## src/rtl/hls_bus_arbiter.sv

```systemverilog
// hls_bus_arbiter: round-robin sharing of one HLS cmd/rsp bridge among N_REQ simple-bus masters
module hls_bus_arbiter #(
    parameter int N_REQ = 2,
    parameter int DATA_WIDTH = 32,
    parameter int DATA_ADDR_WIDTH = 32,
    parameter int MAX_OUTSTANDING = 4,
    localparam int PW = DATA_ADDR_WIDTH + DATA_WIDTH + 10
) (
    input  logic                  clk,
    input  logic                  rst_n,
    input  logic [N_REQ-1:0]      s_cmd_valid,
    output logic [N_REQ-1:0]      s_cmd_ready,
    input  logic [N_REQ*PW-1:0]   s_cmd_payload,
    output logic [N_REQ-1:0]      s_rsp_valid,
    output logic [DATA_WIDTH-1:0] s_rsp_data,
    output logic                  s_rsp_last,
    output logic                  m_cmd_valid,
    input  logic                  m_cmd_ready,
    output logic [PW-1:0]         m_cmd_payload,
    input  logic                  m_rsp_valid,
    input  logic [DATA_WIDTH-1:0] m_rsp_data,
    input  logic                  m_rsp_last,
    output logic [N_REQ-1:0]      grant,
    output logic                  rsp_orphan
);
    localparam int IW = $clog2(N_REQ);
    localparam int AW = $clog2(MAX_OUTSTANDING);
    typedef enum logic {IDLE, LOCKED} state_t;
    state_t state, state_n;
    logic [IW-1:0] owner, owner_n, rr_ptr, rr_n, sel, cand, head;
    logic [IW-1:0] fifo [MAX_OUTSTANDING];
    logic [AW-1:0] wr_ptr, rd_ptr;
    logic [AW:0] count;
    logic [PW-1:0] pay;
    logic found, full, empty, blk, acc, push, pop, is_wr, is_last;
    assign s_rsp_data = m_rsp_data;
    assign s_rsp_last = m_rsp_last;
    always_comb begin
        sel = owner;
        cand = owner;
        found = state == LOCKED;
        if (state == IDLE) begin
            // descending scan: the last hit is the nearest valid after rr_ptr
            for (int k = N_REQ; k >= 1; k--) begin
                cand = IW'((int'(rr_ptr) + k) % N_REQ);
                if (s_cmd_valid[cand]) begin
                    sel = cand;
                    found = 1'b1;
                end
            end
        end
        pay = s_cmd_payload[int'(sel)*PW +: PW];
        is_wr = pay[5];
        is_last = pay[0];
        full = count == (AW+1)'(MAX_OUTSTANDING);
        empty = count == '0;
        blk = full & ~is_wr;
        m_cmd_valid = rst_n & found & s_cmd_valid[sel] & ~blk;
        m_cmd_payload = pay;
        s_cmd_ready = '0;
        s_cmd_ready[sel] = rst_n & m_cmd_ready & ~blk;
        grant = '0;
        grant[sel] = rst_n & found;
        acc = m_cmd_valid & m_cmd_ready;
        push = acc & ~is_wr;
        pop = m_rsp_valid & m_rsp_last & ~empty;
        state_n = acc ? (is_last ? IDLE : LOCKED) : state;
        owner_n = (acc & ~is_last) ? sel : owner;
        rr_n = (acc & is_last) ? sel : rr_ptr;
        head = fifo[rd_ptr];
        s_rsp_valid = '0;
        s_rsp_valid[head] = rst_n & m_rsp_valid & ~empty;
    end
    always_ff @(posedge clk) begin
        if (!rst_n) begin
            state <= IDLE;
            owner <= '0;
            rr_ptr <= IW'(N_REQ - 1);
            wr_ptr <= '0;
            rd_ptr <= '0;
            count <= '0;
            rsp_orphan <= 1'b0;
        end else begin
            state <= state_n;
            owner <= owner_n;
            rr_ptr <= rr_n;
            if (push) begin
                fifo[wr_ptr] <= sel;
                wr_ptr <= wr_ptr + 1'b1;
            end
            if (pop) rd_ptr <= rd_ptr + 1'b1;
            count <= count + (AW+1)'(push) - (AW+1)'(pop);
            if (m_rsp_valid & empty) rsp_orphan <= 1'b1;
        end
    end
endmodule

```

## config.mk

```make
export PLATFORM = asap7
export DESIGN_NAME = hls_bus_arbiter
export DESIGN_NICKNAME = d
export VERILOG_FILES = /design/src/rtl/hls_bus_arbiter.sv
export SDC_FILE = /design/constraint.sdc
export NUM_CORES = 1
export LEC_CHECK = 0
export BUFFER_PORTS_ARGS = -buffer_cell BUFx2_ASAP7_75t_R
export CORE_AREA = 1 1 10.3 10.5
export CORNER = WC
export CTS_CLUSTER_DIAMETER = 50
export DETAILED_ROUTE_END_ITERATION = 16
export DIE_AREA = 0 0 11.3 11.5
export PLACE_DENSITY = 0.94
export SKIP_CTS_REPAIR_TIMING = 1
export SYNTH_ARGS = -nofsm -noshare
export SYNTH_HDL_FRONTEND = slang
export SYNTH_SLANG_ARGS = --single-unit
```

## constraint.sdc

```tcl
# times in ps, capacitances in fF
create_clock -name clk -period 790 [get_ports clk]
set_input_delay 39.5 -clock clk [delete_from_list [all_inputs] [get_ports clk]]
set_output_delay 39.5 -clock clk [all_outputs]
set_load 2 [all_outputs]
```

Word level (Yosys, flattened, before mapping)
Memories as Yosys holds them, arrays and structs flattened. A register that Yosys moved wholly into a read port is not among the register bits.
Cells that the tools add are included.
Cells by class
  equal/unequal tests: 1
  mux-type cells: 22
  reduce and logical (&&, ||, !) cells: 3
  add/sub/neg operators: 6
  multipliers: 1
  shifts and indexed selects: 1
  bitwise gates (word level): 22
  $lt $le $gt $ge: 6
  div/mod/pow operators: 0
Operators with widths (count)
  148-bit by 9-bit indexed part select with 74-bit output: 1
  1-bit 2-to-1 mux: 18
  1-bit bitwise AND: 15
  1-bit by 2-bit less-than comparator with 1-bit output, second input constant: 4
  1-bit by 6-bit multiplier with 7-bit output, second input constant: 1
  2-bit bitwise AND: 3
  2-bit by 1-bit adder with 2-bit output, second input constant: 2
  2-bit 2-to-1 mux: 2
  1-bit NOT: 4
  3-bit by 1-bit adder with 3-bit output: 1
  3-bit == test, second input constant: 1
  3-bit logical NOT: 1
  3-bit by 1-bit subtractor with 3-bit output: 1
  1-bit adder, second input constant: 2
  1-bit demux with 1-bit select: 2
  1-bit >= comparator, second input constant: 2
  1-bit logical AND: 2
Word-level totals
  memories: 1
  bits in latches: 0
  bits in registers: 11
  memory bits (writable): 4
  bits of input ports: 187
  memory bits (read-only): 0
Memory list
  fifo: words 4, width 1, read ports 1, clocked after memory_dff 1, write ports 1, line 31  | logic [IW-1:0] fifo [MAX_OUTSTANDING];

Longest topological paths before layout
Gate-level depths: netlist of the first run.
  word-level depth: 17
  gate-level depth with buffers: 9

Worst setup path after synthesis of the first run
OpenSTA, ideal clock, no wires.
  path type: flip-flop to flip-flop
  start: register owner
  end: register count[2]
  required time: 761.9 ps
  setup time: 28.1 ps
  path slack: 246.0 ps
  arrival: 515.9 ps
  path buffers: 0
  stages on the path, launching flop included: 10
  period minus slack after synthesis: 544.0 ps
  cells stage by stage: DFFHQNx1 -> NAND2x1 -> OA211x2 -> OR5x1 -> OA31x2 -> OA21x2 -> FAx1 -> XNOR2x2 -> XNOR2x2 -> AND2x2
On the way
  cells in the longest elaborated chain, start to end: 13
  elaborated cells between the ends (all ways): 16
RTL lines
  from (decl): line 30  | logic [IW-1:0] owner, owner_n, rr_ptr, rr_n, sel, cand, head;
  from (signal assigned): line 85  | owner <= owner_n;
  1-bit 2-to-1 mux (2 in a row): line 46  | if (s_cmd_valid[cand]) begin
  1-bit 2-to-1 mux *: line 42  | if (state == IDLE) begin
  1-bit by 6-bit multiplier with 7-bit output: line 52  | pay = s_cmd_payload[int'(sel)*PW +: PW];
  148-bit by 9-bit indexed part select with 74-bit output: line 52
  1-bit NOT: line 57, 65
  1-bit bitwise AND: line 57  | blk = full & ~is_wr;
  1-bit NOT: line 58  | m_cmd_valid = rst_n & found & s_cmd_valid[sel] & ~blk;
  1-bit bitwise AND: line 58
  1-bit bitwise AND: line 64  | acc = m_cmd_valid & m_cmd_ready;
  1-bit bitwise AND *: line 65  | push = acc & ~is_wr;
  3-bit by 1-bit adder with 3-bit output *: line 92  | count <= count + (AW+1)'(push) - (AW+1)'(pop);
  3-bit by 1-bit subtractor with 3-bit output *: line 92
  to (signal assigned): line 92
  to (decl): line 33  | logic [AW:0] count;
Mark *: on every way between the ends. The rest lies on a longest branch, timed or not. The select of a mux whose other input is x is not followed.
A chain may end at the register's enable or synchronous reset.

Final worst setup path of the first run
  start: register owner
  end: output m_cmd_payload[72]
On the way
  cells in the longest elaborated chain, start to end: 5
RTL lines
  1-bit 2-to-1 mux (2 in a row): line 46
  1-bit 2-to-1 mux *: line 42
  1-bit by 6-bit multiplier with 7-bit output *: line 52
  148-bit by 9-bit indexed part select with 74-bit output *: line 52
  to (decl): line 19  | output logic [PW-1:0] m_cmd_payload,
Mark *: on every way between the ends. The rest lies on a longest branch, timed or not.

==> metrics.cfg, run 1 <==
[yosys]
syn_inst=334
yosys.area.top_type=AND3x1
synth_commonest_cells=AND3x1, AO21x1, BUFx2
synth_xor_area_frac=0.0201
yosys_warnings=1
synthesis.area_um2=32.7
synthFlopType=DFFHQNx1
yosysTopAreaCellShare=0.212
synth-simple-area-share=0.358
async_flop_share=0
ys_types=27
synth_nets=522
yosysMostFrequentCell=AND3x1
synth-compound-area-share=0.304
synth-seq-cells=17
yosysSeqAreaShare=0.152
synth_comb_area_leader=simple AND/OR/NAND/NOR gates
synth.area.top_cells=AND3x1, AO21x1, DFFHQNx1, BUFx2, OA21x2
synthAdderAreaFrac=0.00625
avgSynthCellArea_um2=0.0978

[sta]
hold_violations=0
hold_ws_ps=6.79
fin_crit_sh=0.856
fmax_ghz=1.48
slew_headroom=0.194
maxSlewViolCount=0
timing.final.crit_period_ps=676
finClkSkew_ps=6.38
tns_ps=0
setup_viol=0
rsz0062_at_grt=false
worst_slew_pin_slew_ps=258
fin_ws_ps=114

[cells_and_area]
layout-drive-gt1-share=0.546
finalInstanceArea_um2=48.5
antennaDiodeCount=0
nets=707
area_delta_synth_final_pct=48.4

[critical_path]
critPathCaptureType=primary output
cp-start-kind=flop
required_ps=751
critPathArrivalTime_ps=636
path_class=flop to primary output
critical-path-slowest-cell=NAND2x2
path_cells=AO21x2, NAND2x2, BUFx5, AO21x1, BUFx2
slowest_delay_ps=131
critical_path.max_fanout=47

[clock_tree]
tritoncts=done
clk_pin_slew_ps=50
clock_sinks=17
htreeDepth=1
clk_latency_ps=69
root_buffer=BUFx2
clockBufferDepth=2
numCtsBuffers=3

[floorplanning]
initial_core_util=0.385
core_area_um2=84.8
die-width_um=11.3
dieArea_um2=130
dieHeight_um=11.5
pin_count=302
rows=34

[route]
post_drt_wl_per_cell_um=2.23
drt_iter0_markers=99
drtAntennaViolNets=0
drc=0
drtPass1Iterations=4
vias=3946
viasPerCell=6.73
routed_wl_um=1310

[grt]
grt_pass1_wl_um=1960
grt_pass1_vias=3976
gr-total-overflow=0
grt_max_degree=50
grt_usage=0.117

[job]
maxCapViolCount=0

[power_and_ir_drop]
power.density_nw_per_um2=2610
ir_worst_vdd_mv=1.16
leakage_nw=574

[placed_design]
hpwl_um=1110
routabilityCongestion=0.693
dpl_cell_area_um2=47.8
post-place-ws_ps=206
io_buffers=237

[run_status]
outcome=finished, final reports clean

[min_path]
hold_path_class=primary input to flop

## routing by layer
metal  routed length (µm)  global-route usage
M7                      0                   0
M3                    520               0.205
M4                    255              0.0985
M6                      5             0.00402
M2                    355               0.202
M5                    169              0.0769
## report_power, final
group	switching (mW)	internal, mW
combinational	0.0338	0.0425
sequential	0.00359	0.0259
clock	0.00710	0.0130
## worst paths after layout
kind	depth (start not counted)	from	slack (ps)	to
setup / recovery	5	owner$_SDFFE_PN0P_	114	m_cmd_payload[72]
hold / removal	4	s_cmd_payload[74]	7	owner$_SDFFE_PN0P_
setup reg to reg	6	owner$_SDFFE_PN0P_	202	owner$_SDFFE_PN0P_
hold reg to reg	1	fifo[1]$_DFFE_PP_	83	fifo[1]$_DFFE_PP_
## metrics by stage
step | power [mW] | instances | util
2_1_floorplan | 0.0839 | 334 | -
3_3_place_gp | 0.106 | 582 | 0.564
3_5_place_dp | 0.107 | 582 | 0.564
4_1_cts | 0.127 | 586 | 0.572
5_1_grt | 0.131 | 586 | 0.572
6_report | 0.126 | 586 | 0.572
## placed cells by master, fill, tap and decap left out, types with 4 or more instances in the layout
cell and count:
AND3x1 79, OAI21x1 4, OA21x2 12, OR2x2 4
BUFx2 243, AO21x1 77, AND4x1 7, NOR2x1 8
INVx1 16, NAND2x1 12, AND2x2 6, OA211x2 7
DFFHQNx1 17, OR3x1 7
## logic make-up after synthesis
family	after synthesis
AO/OA/AOI/OAI	105
AND/OR/NAND/NOR	129
flip-flops	17
adder cells (fa/ha/maj)	1
XOR/XNOR	4
buffers and inverters	78
## area by class of cell
class | instances | area (µm²)
tap | 68 | 1.98
multi-input combinational | 239 | 22.5
timing repair buffer | 241 | 17.6
inverter | 17 | 0.758
fill | 455 | 36.3
sequential | 17 | 4.96
clock buffer | 4 | 0.656
## critical path, delay by kind of cell, from the launching register on
kind	cells	cell delay, ps
buffers and inverters	2	145
and+or+nand+nor	1	131
AOI/OAI and AO/OA	2	157
DFF	1	119
No activity file was read; power rests on OpenSTA's default activity.
==> inputs of run 2 (changes only) <==
PLACE_DENSITY = 0.87   (was 0.94)
==> metrics.cfg, run 2 (synthesized netlist as in run 1, its figures left out) <==
[critical_path]
critPathCaptureType=primary output
r2r-end=count[2]$_SDFF_PN0_
reg2reg_from=owner$_SDFFE_PN0P_
path_class=flop to primary output
cp-start-kind=flop
critical_path.max_fanout=40  ; -15%
required_ps=751  ; about the same
reg2reg_depth=8  ; +2
r2r_setup_slack_ps=203  ; about the same
critPathArrivalTime_ps=620  ; -16 ps

[cells_and_area]
nets=707  ; unchanged
antennaDiodeCount=0  ; unchanged
nFillCells=457  ; +0.44%
finalInstanceArea_um2=48.1  ; -0.75%
finalNonFillerCells=586  ; unchanged
multi_input_area_um2=22.5  ; unchanged
layout_common_cells=BUFx2, AND3x1, AO21x1
layout.cells.most_common=BUFx2
area_delta_synth_final_pct=47.3
layout-drive-gt1-share=0.546  ; unchanged
final_core_util=0.568  ; -0.00430
seq_area_um2=4.96  ; unchanged

[route]
post_drt_wl_per_cell_um=1.99  ; -10%
drtAntennaViolNets=0  ; unchanged
drt_iter0_markers=60  ; -39%
viasPerCell=6.56  ; -2.6%
drtPass1Iterations=4  ; unchanged
routed_wl_um=1170  ; -10%
drc=0  ; unchanged
vias=3842  ; -2.6%

[sta]
tns_ps=0  ; unchanged
maxSlewViolCount=0  ; unchanged
fin_crit_sh=0.835  ; -0.0205
slew_headroom=0.160  ; -0.0346
rsz0062_at_grt=false
timing.final.crit_period_ps=660  ; -16.2 ps
worst_slew_pin_slew_ps=269  ; +11.1 ps
fin_ws_ps=130  ; +16.2 ps
fmax_ghz=1.52  ; +2.5%
hold_ws_ps=10.9  ; +4.14 ps
setup_viol=0  ; unchanged
hold_violations=0  ; unchanged
finClkSkew_ps=5.62  ; -0.758 ps

[floorplanning]
core_area_um2=84.8  ; unchanged
die-width_um=11.3  ; unchanged
dieHeight_um=11.5  ; unchanged
rows=34  ; unchanged
pin_count=302  ; unchanged
dieArea_um2=130  ; unchanged
initial_core_util=0.385  ; unchanged

[grt]
grt_pass1_vias=3846  ; -3.3%
gr-total-overflow=0  ; unchanged
grt_max_degree=72  ; +44%
gr-usage-m3=0.171  ; -0.0336
grt_usage=0.105  ; -0.0120
grt_busiest_layer=M2
m4_usage=0.0979  ; -0.000632
grt_pass1_wl_um=1790  ; -8.8%
gr-usage-m2=0.181  ; -0.0211

[placed_design]
post-place-ws_ps=207  ; +1.63 ps
routabilityCongestion=0.590  ; -15%
hpwl_um=1000  ; -9.5%
dpl_cell_area_um2=47.8  ; unchanged
dp.cells=582  ; unchanged
io_buffers=237  ; unchanged

[clock_tree]
htreeDepth=1  ; unchanged
clk_latency_ps=67  ; -2 ps
numCtsBuffers=3  ; unchanged
clockBufferDepth=2  ; unchanged
clk_pin_slew_ps=45  ; -5 ps
root_buffer=BUFx2
clock_sinks=17  ; unchanged
tritoncts=done

[power_and_ir_drop]
total_power_mw=0.116  ; -8.3%
ir_worst_vdd_mv=1.04  ; -11%
leakage_nw=565  ; -1.5%
power.density_nw_per_um2=2410  ; -7.6%

[job]
maxCapViolCount=0  ; unchanged

[min_path]
hold_path_class=primary input to flop
hold_depth=4  ; unchanged
min_from=s_cmd_payload[74]
holdPathEnd=owner$_SDFFE_PN0P_

[run_status]
outcome=finished, final reports clean

==> run 2: worst max-delay path, stage by stage (launching register included) <==
cell and delay, ps:
DFFHQNx1 120, AO21x2 119, BUFx2 141, AND2x2 77
AND4x1 49, BUFx2 33
==> run 2: layer usage <==
metal  up-vias  wire, µm
M1        1511         -
M2        1747       316
M3         394       438
M4         178       250
M5          12       161
M6           0         3
M7           -         0
==> run 2: worst max-delay path by stage <==
stage	from	to	slack [ps]	cells after the start
floorplan	owner$_SDFFE_PN0P_	count[2]$_SDFF_PN0_	246	9
global placement	owner$_SDFFE_PN0P_	count[2]$_SDFF_PN0_	218	8
detailed placement	owner$_SDFFE_PN0P_	count[2]$_SDFF_PN0_	207	8
CTS	owner$_SDFFE_PN0P_	m_cmd_payload[22]	136	5
global route	owner$_SDFFE_PN0P_	s_cmd_ready[0]	104	5
finish	owner$_SDFFE_PN0P_	s_cmd_ready[0]	130	5
==> run 2: layout make-up <==
| cell class | count | area share |
|---|---|---|
| clock buffer | 4 | 0.00606 |
| inverter | 17 | 0.0158 |
| multi-input combinational | 239 | 0.468 |
| sequential | 17 | 0.103 |
| tap | 68 | 0.0412 |
| timing repair buffer | 241 | 0.366 |
==> run 2: power by group <==
part	switching, mW	total, mW	internal, mW	leakage [nW]
sequential	0.00355	0.0296	0.0260	46.4
combinational	0.0332	0.0763	0.0426	515
clock	0.00613	0.0101	0.00401	3.77
total	0.0429	0.116	0.0726	565
==> inputs of run 3 (changes only) <==
ABC_AREA = 1   (was not set)
CORE_AREA = 1 1 10.8 11   (was 1 1 10.3 10.5)
DIE_AREA = 0 0 11.8 12   (was 0 0 11.3 11.5)
PLACE_DENSITY = 0.81   (was 0.87)
clock period = 628 ps   (was 790 ps; I/O delays follow)
==> metrics.cfg, run 3 <==
[critical_path]
path_class=flop to primary output
reg2reg_from=state$_SDFFE_PN0P_
cpMostUsedCell=OAI21x1
cp-start-kind=flop
reg2reg_depth=10  ; +2
critical_path.max_fanout=52  ; +30%
r2r-end=count[2]$_SDFF_PN0_
r2r_setup_slack_ps=78  ; -125 ps
required_ps=597  ; -154 ps
critPathCaptureType=primary output
path_cells=INVx2, OAI21x1, BUFx3, AO21x1, OAI21x1, INVx1, BUFx2
critical-path-slowest-cell=DFFHQNx1
slowest_delay_ps=128  ; -12 ps
critPathArrivalTime_ps=548  ; -72 ps

[yosys]
synth_nets=535  ; +2.5%
synth_commonest_cells=AND3x1, AO21x1, BUFx2
synthesis.area_um2=34.2  ; +4.8%
yosysMostFrequentCell=AND3x1
yosysSeqAreaShare=0.145  ; -0.00698
async_flop_share=0  ; unchanged
yosysTopAreaCellShare=0.209  ; -0.00206
yosys.area.top_type=AND3x1
avgSynthCellArea_um2=0.0987  ; +0.89%
syn_inst=347  ; +3.9%
synthFlopType=DFFHQNx1
synth-seq-cells=17  ; unchanged
ys_types=27  ; unchanged
yosys_warnings=1  ; unchanged
synth.area.top_cells=AND3x1, AO21x1, DFFHQNx1, BUFx2, OAI21x1

[floorplanning]
core_area_um2=95.0  ; +12%
dieHeight_um=12  ; +4.3%
initial_core_util=0.360  ; -0.0250
pin_count=302  ; unchanged
dieArea_um2=142  ; +9.0%
die-width_um=11.8  ; +4.4%
rows=36  ; +5.9%

[cells_and_area]
nFillCells=549  ; +20%
nets=723  ; +2.3%
multi_input_area_um2=23.4  ; +3.8%
antennaDiodeCount=0  ; unchanged
seq_area_um2=4.96  ; unchanged
layout.cells.most_common=BUFx2
area_delta_synth_final_pct=47.0
final_core_util=0.530  ; -0.0378
layout-drive-gt1-share=0.509  ; -0.0370
layout_common_cells=BUFx2, AND3x1, AO21x1

[min_path]
holdPathEnd=rd_ptr[0]$_SDFFE_PN0P_
min_from=rst_n
hold_path_class=primary input to flop
hold_depth=2  ; -2

[route]
drt_iter0_markers=82  ; +37%
drtAntennaViolNets=0  ; unchanged
drt-m2-wl_um=359  ; +14%
routed_wl_um=1220  ; +4.1%
post_drt_wl_per_cell_um=2.01  ; +0.67%
drc=0  ; unchanged
m4_length_um=223  ; -11%
wl_m3_um=491  ; +12%
top_layer=M6
viasPerCell=6.59  ; +0.53%
vias=3994  ; +4.0%
drtPass1Iterations=2  ; -2

[placed_design]
io_buffers=237  ; unchanged
post-place-ws_ps=61.2  ; -146 ps
hpwl_um=1050  ; +4.5%
routabilityCongestion=0.538  ; -8.8%

[power_and_ir_drop]
power.internal_mw=0.0905  ; +25%
ir_worst_vdd_mv=1.49  ; +44%
total_power_mw=0.145  ; +25%
switchingPower_mw=0.0543  ; +27%
power.density_nw_per_um2=2890  ; +20%
seq_power_share=0.225  ; -0.030
swShare=0.373  ; +0.00393
leakage_nw=595  ; +5.1%
comb_power_share=0.602  ; -0.056
pwr-share-clk=0.173  ; +0.086

[sta]
rsz0062_at_grt=false
maxSlewViolCount=0  ; unchanged
timing.final.crit_period_ps=580
fin_ws_ps=48.3  ; -82.0 ps
fin_crit_sh=0.923
setup_viol=0  ; unchanged
hold_ws_ps=4.71  ; -6.22 ps
worst_slew_pin_slew_ps=203  ; -65.5 ps
finClkSkew_ps=7.25  ; +1.63 ps
fmax_ghz=1.72
hold_violations=0  ; unchanged
slew_headroom=0.365  ; +0.205
tns_ps=0  ; unchanged

[grt]
grt_pass1_wl_um=1830  ; +2.7%
grt_usage=0.0966  ; -0.00818
grt_max_degree=57  ; -21%
grt_pass1_vias=3831  ; -0.39%
gr-total-overflow=0  ; unchanged

[job]
maxCapViolCount=0  ; unchanged

[clock_tree]
clk_latency_ps=69  ; +2 ps
clock_sinks=17  ; unchanged
root_buffer=BUFx2
htreeDepth=1  ; unchanged
clk_pin_slew_ps=55  ; +9 ps
tritoncts=done
numCtsBuffers=3  ; unchanged
clockBufferDepth=2  ; unchanged

[run_status]
outcome=finished, final reports clean

[run 3: changes by cell type after synthesis, moves of 5 or more]
| cell | change |
|---|---|
| NOR2x1 | +6 |
| AND4x1 | -7 |
| INVx1 | +10 |
| OA21x2 | -6 |
| AOI21x1 | +5 |
| OA211x2 | -7 |
| OAI21x1 | +13 |
[run 3: critical path: cells and delay by family (launching register included)]
family          cells  cell delay (ps)
buf+inv             4              202
compound gates      3              147
flops               1              128
[run 3: layout make-up]
cell class	instances	area share
multi-input combinational	239	0.465
timing repair buffer	243	0.354
sequential	17	0.0985
tap	72	0.0417
inverter	31	0.0287
clock buffer	4	0.0130
[run 3: cells by family (layout without fill, tap and decap cells)]
kind of cell / after synthesis / count (layout) / synth area share
AOI/OAI and AO/OA: 109 / 109 / 0.308
DFF: 17 / 17 / 0.145
adders and majority gates: 1 / 1 / 0.00596
xor gates and xnor gates: 3 / 3 / 0.0140
and+or+nand+nor: 126 / 126 / 0.355
buffers and inverters: 91 / 278 / 0.172
[run 3: metrics by stage]
stage,std cells,area (µm²)
global placement,602,49.7
CTS,606,50.3
finish,606,50.3
floorplan,347,34.2
global route,606,50.3
detailed placement,602,49.7
[run 3: power by group through the flow]
stage                     clock, mW  sequential, mW  combinational (mW)
final                        0.0252          0.0327              0.0876
after global routing         0.0259          0.0330              0.0916
after CTS                    0.0252          0.0327              0.0880
after detailed placement          0          0.0339              0.0877
after global placement            0          0.0338              0.0869
after floorplan                   0          0.0335              0.0616
[run 3: routing by layer]
layer / vias up / track usage
M7: - / 0
M6: 0 / 0.00407
M5: 20 / 0.0588
M4: 180 / 0.0432
M3: 364 / 0.177
M2: 1905 / 0.195
M1: 1525 / -
[run 3: worst max path at each step]
stage,start,endpoint,slack (ps)
after floorplan,state$_SDFFE_PN0P_,count[1]$_SDFF_PN0_,121
after global placement,state$_SDFFE_PN0P_,owner$_SDFFE_PN0P_,74
after detailed placement,state$_SDFFE_PN0P_,owner$_SDFFE_PN0P_,61
after CTS,state$_SDFFE_PN0P_,m_cmd_payload[0],-2
after global routing,state$_SDFFE_PN0P_,m_cmd_payload[0],22
final,state$_SDFFE_PN0P_,m_cmd_payload[0],48
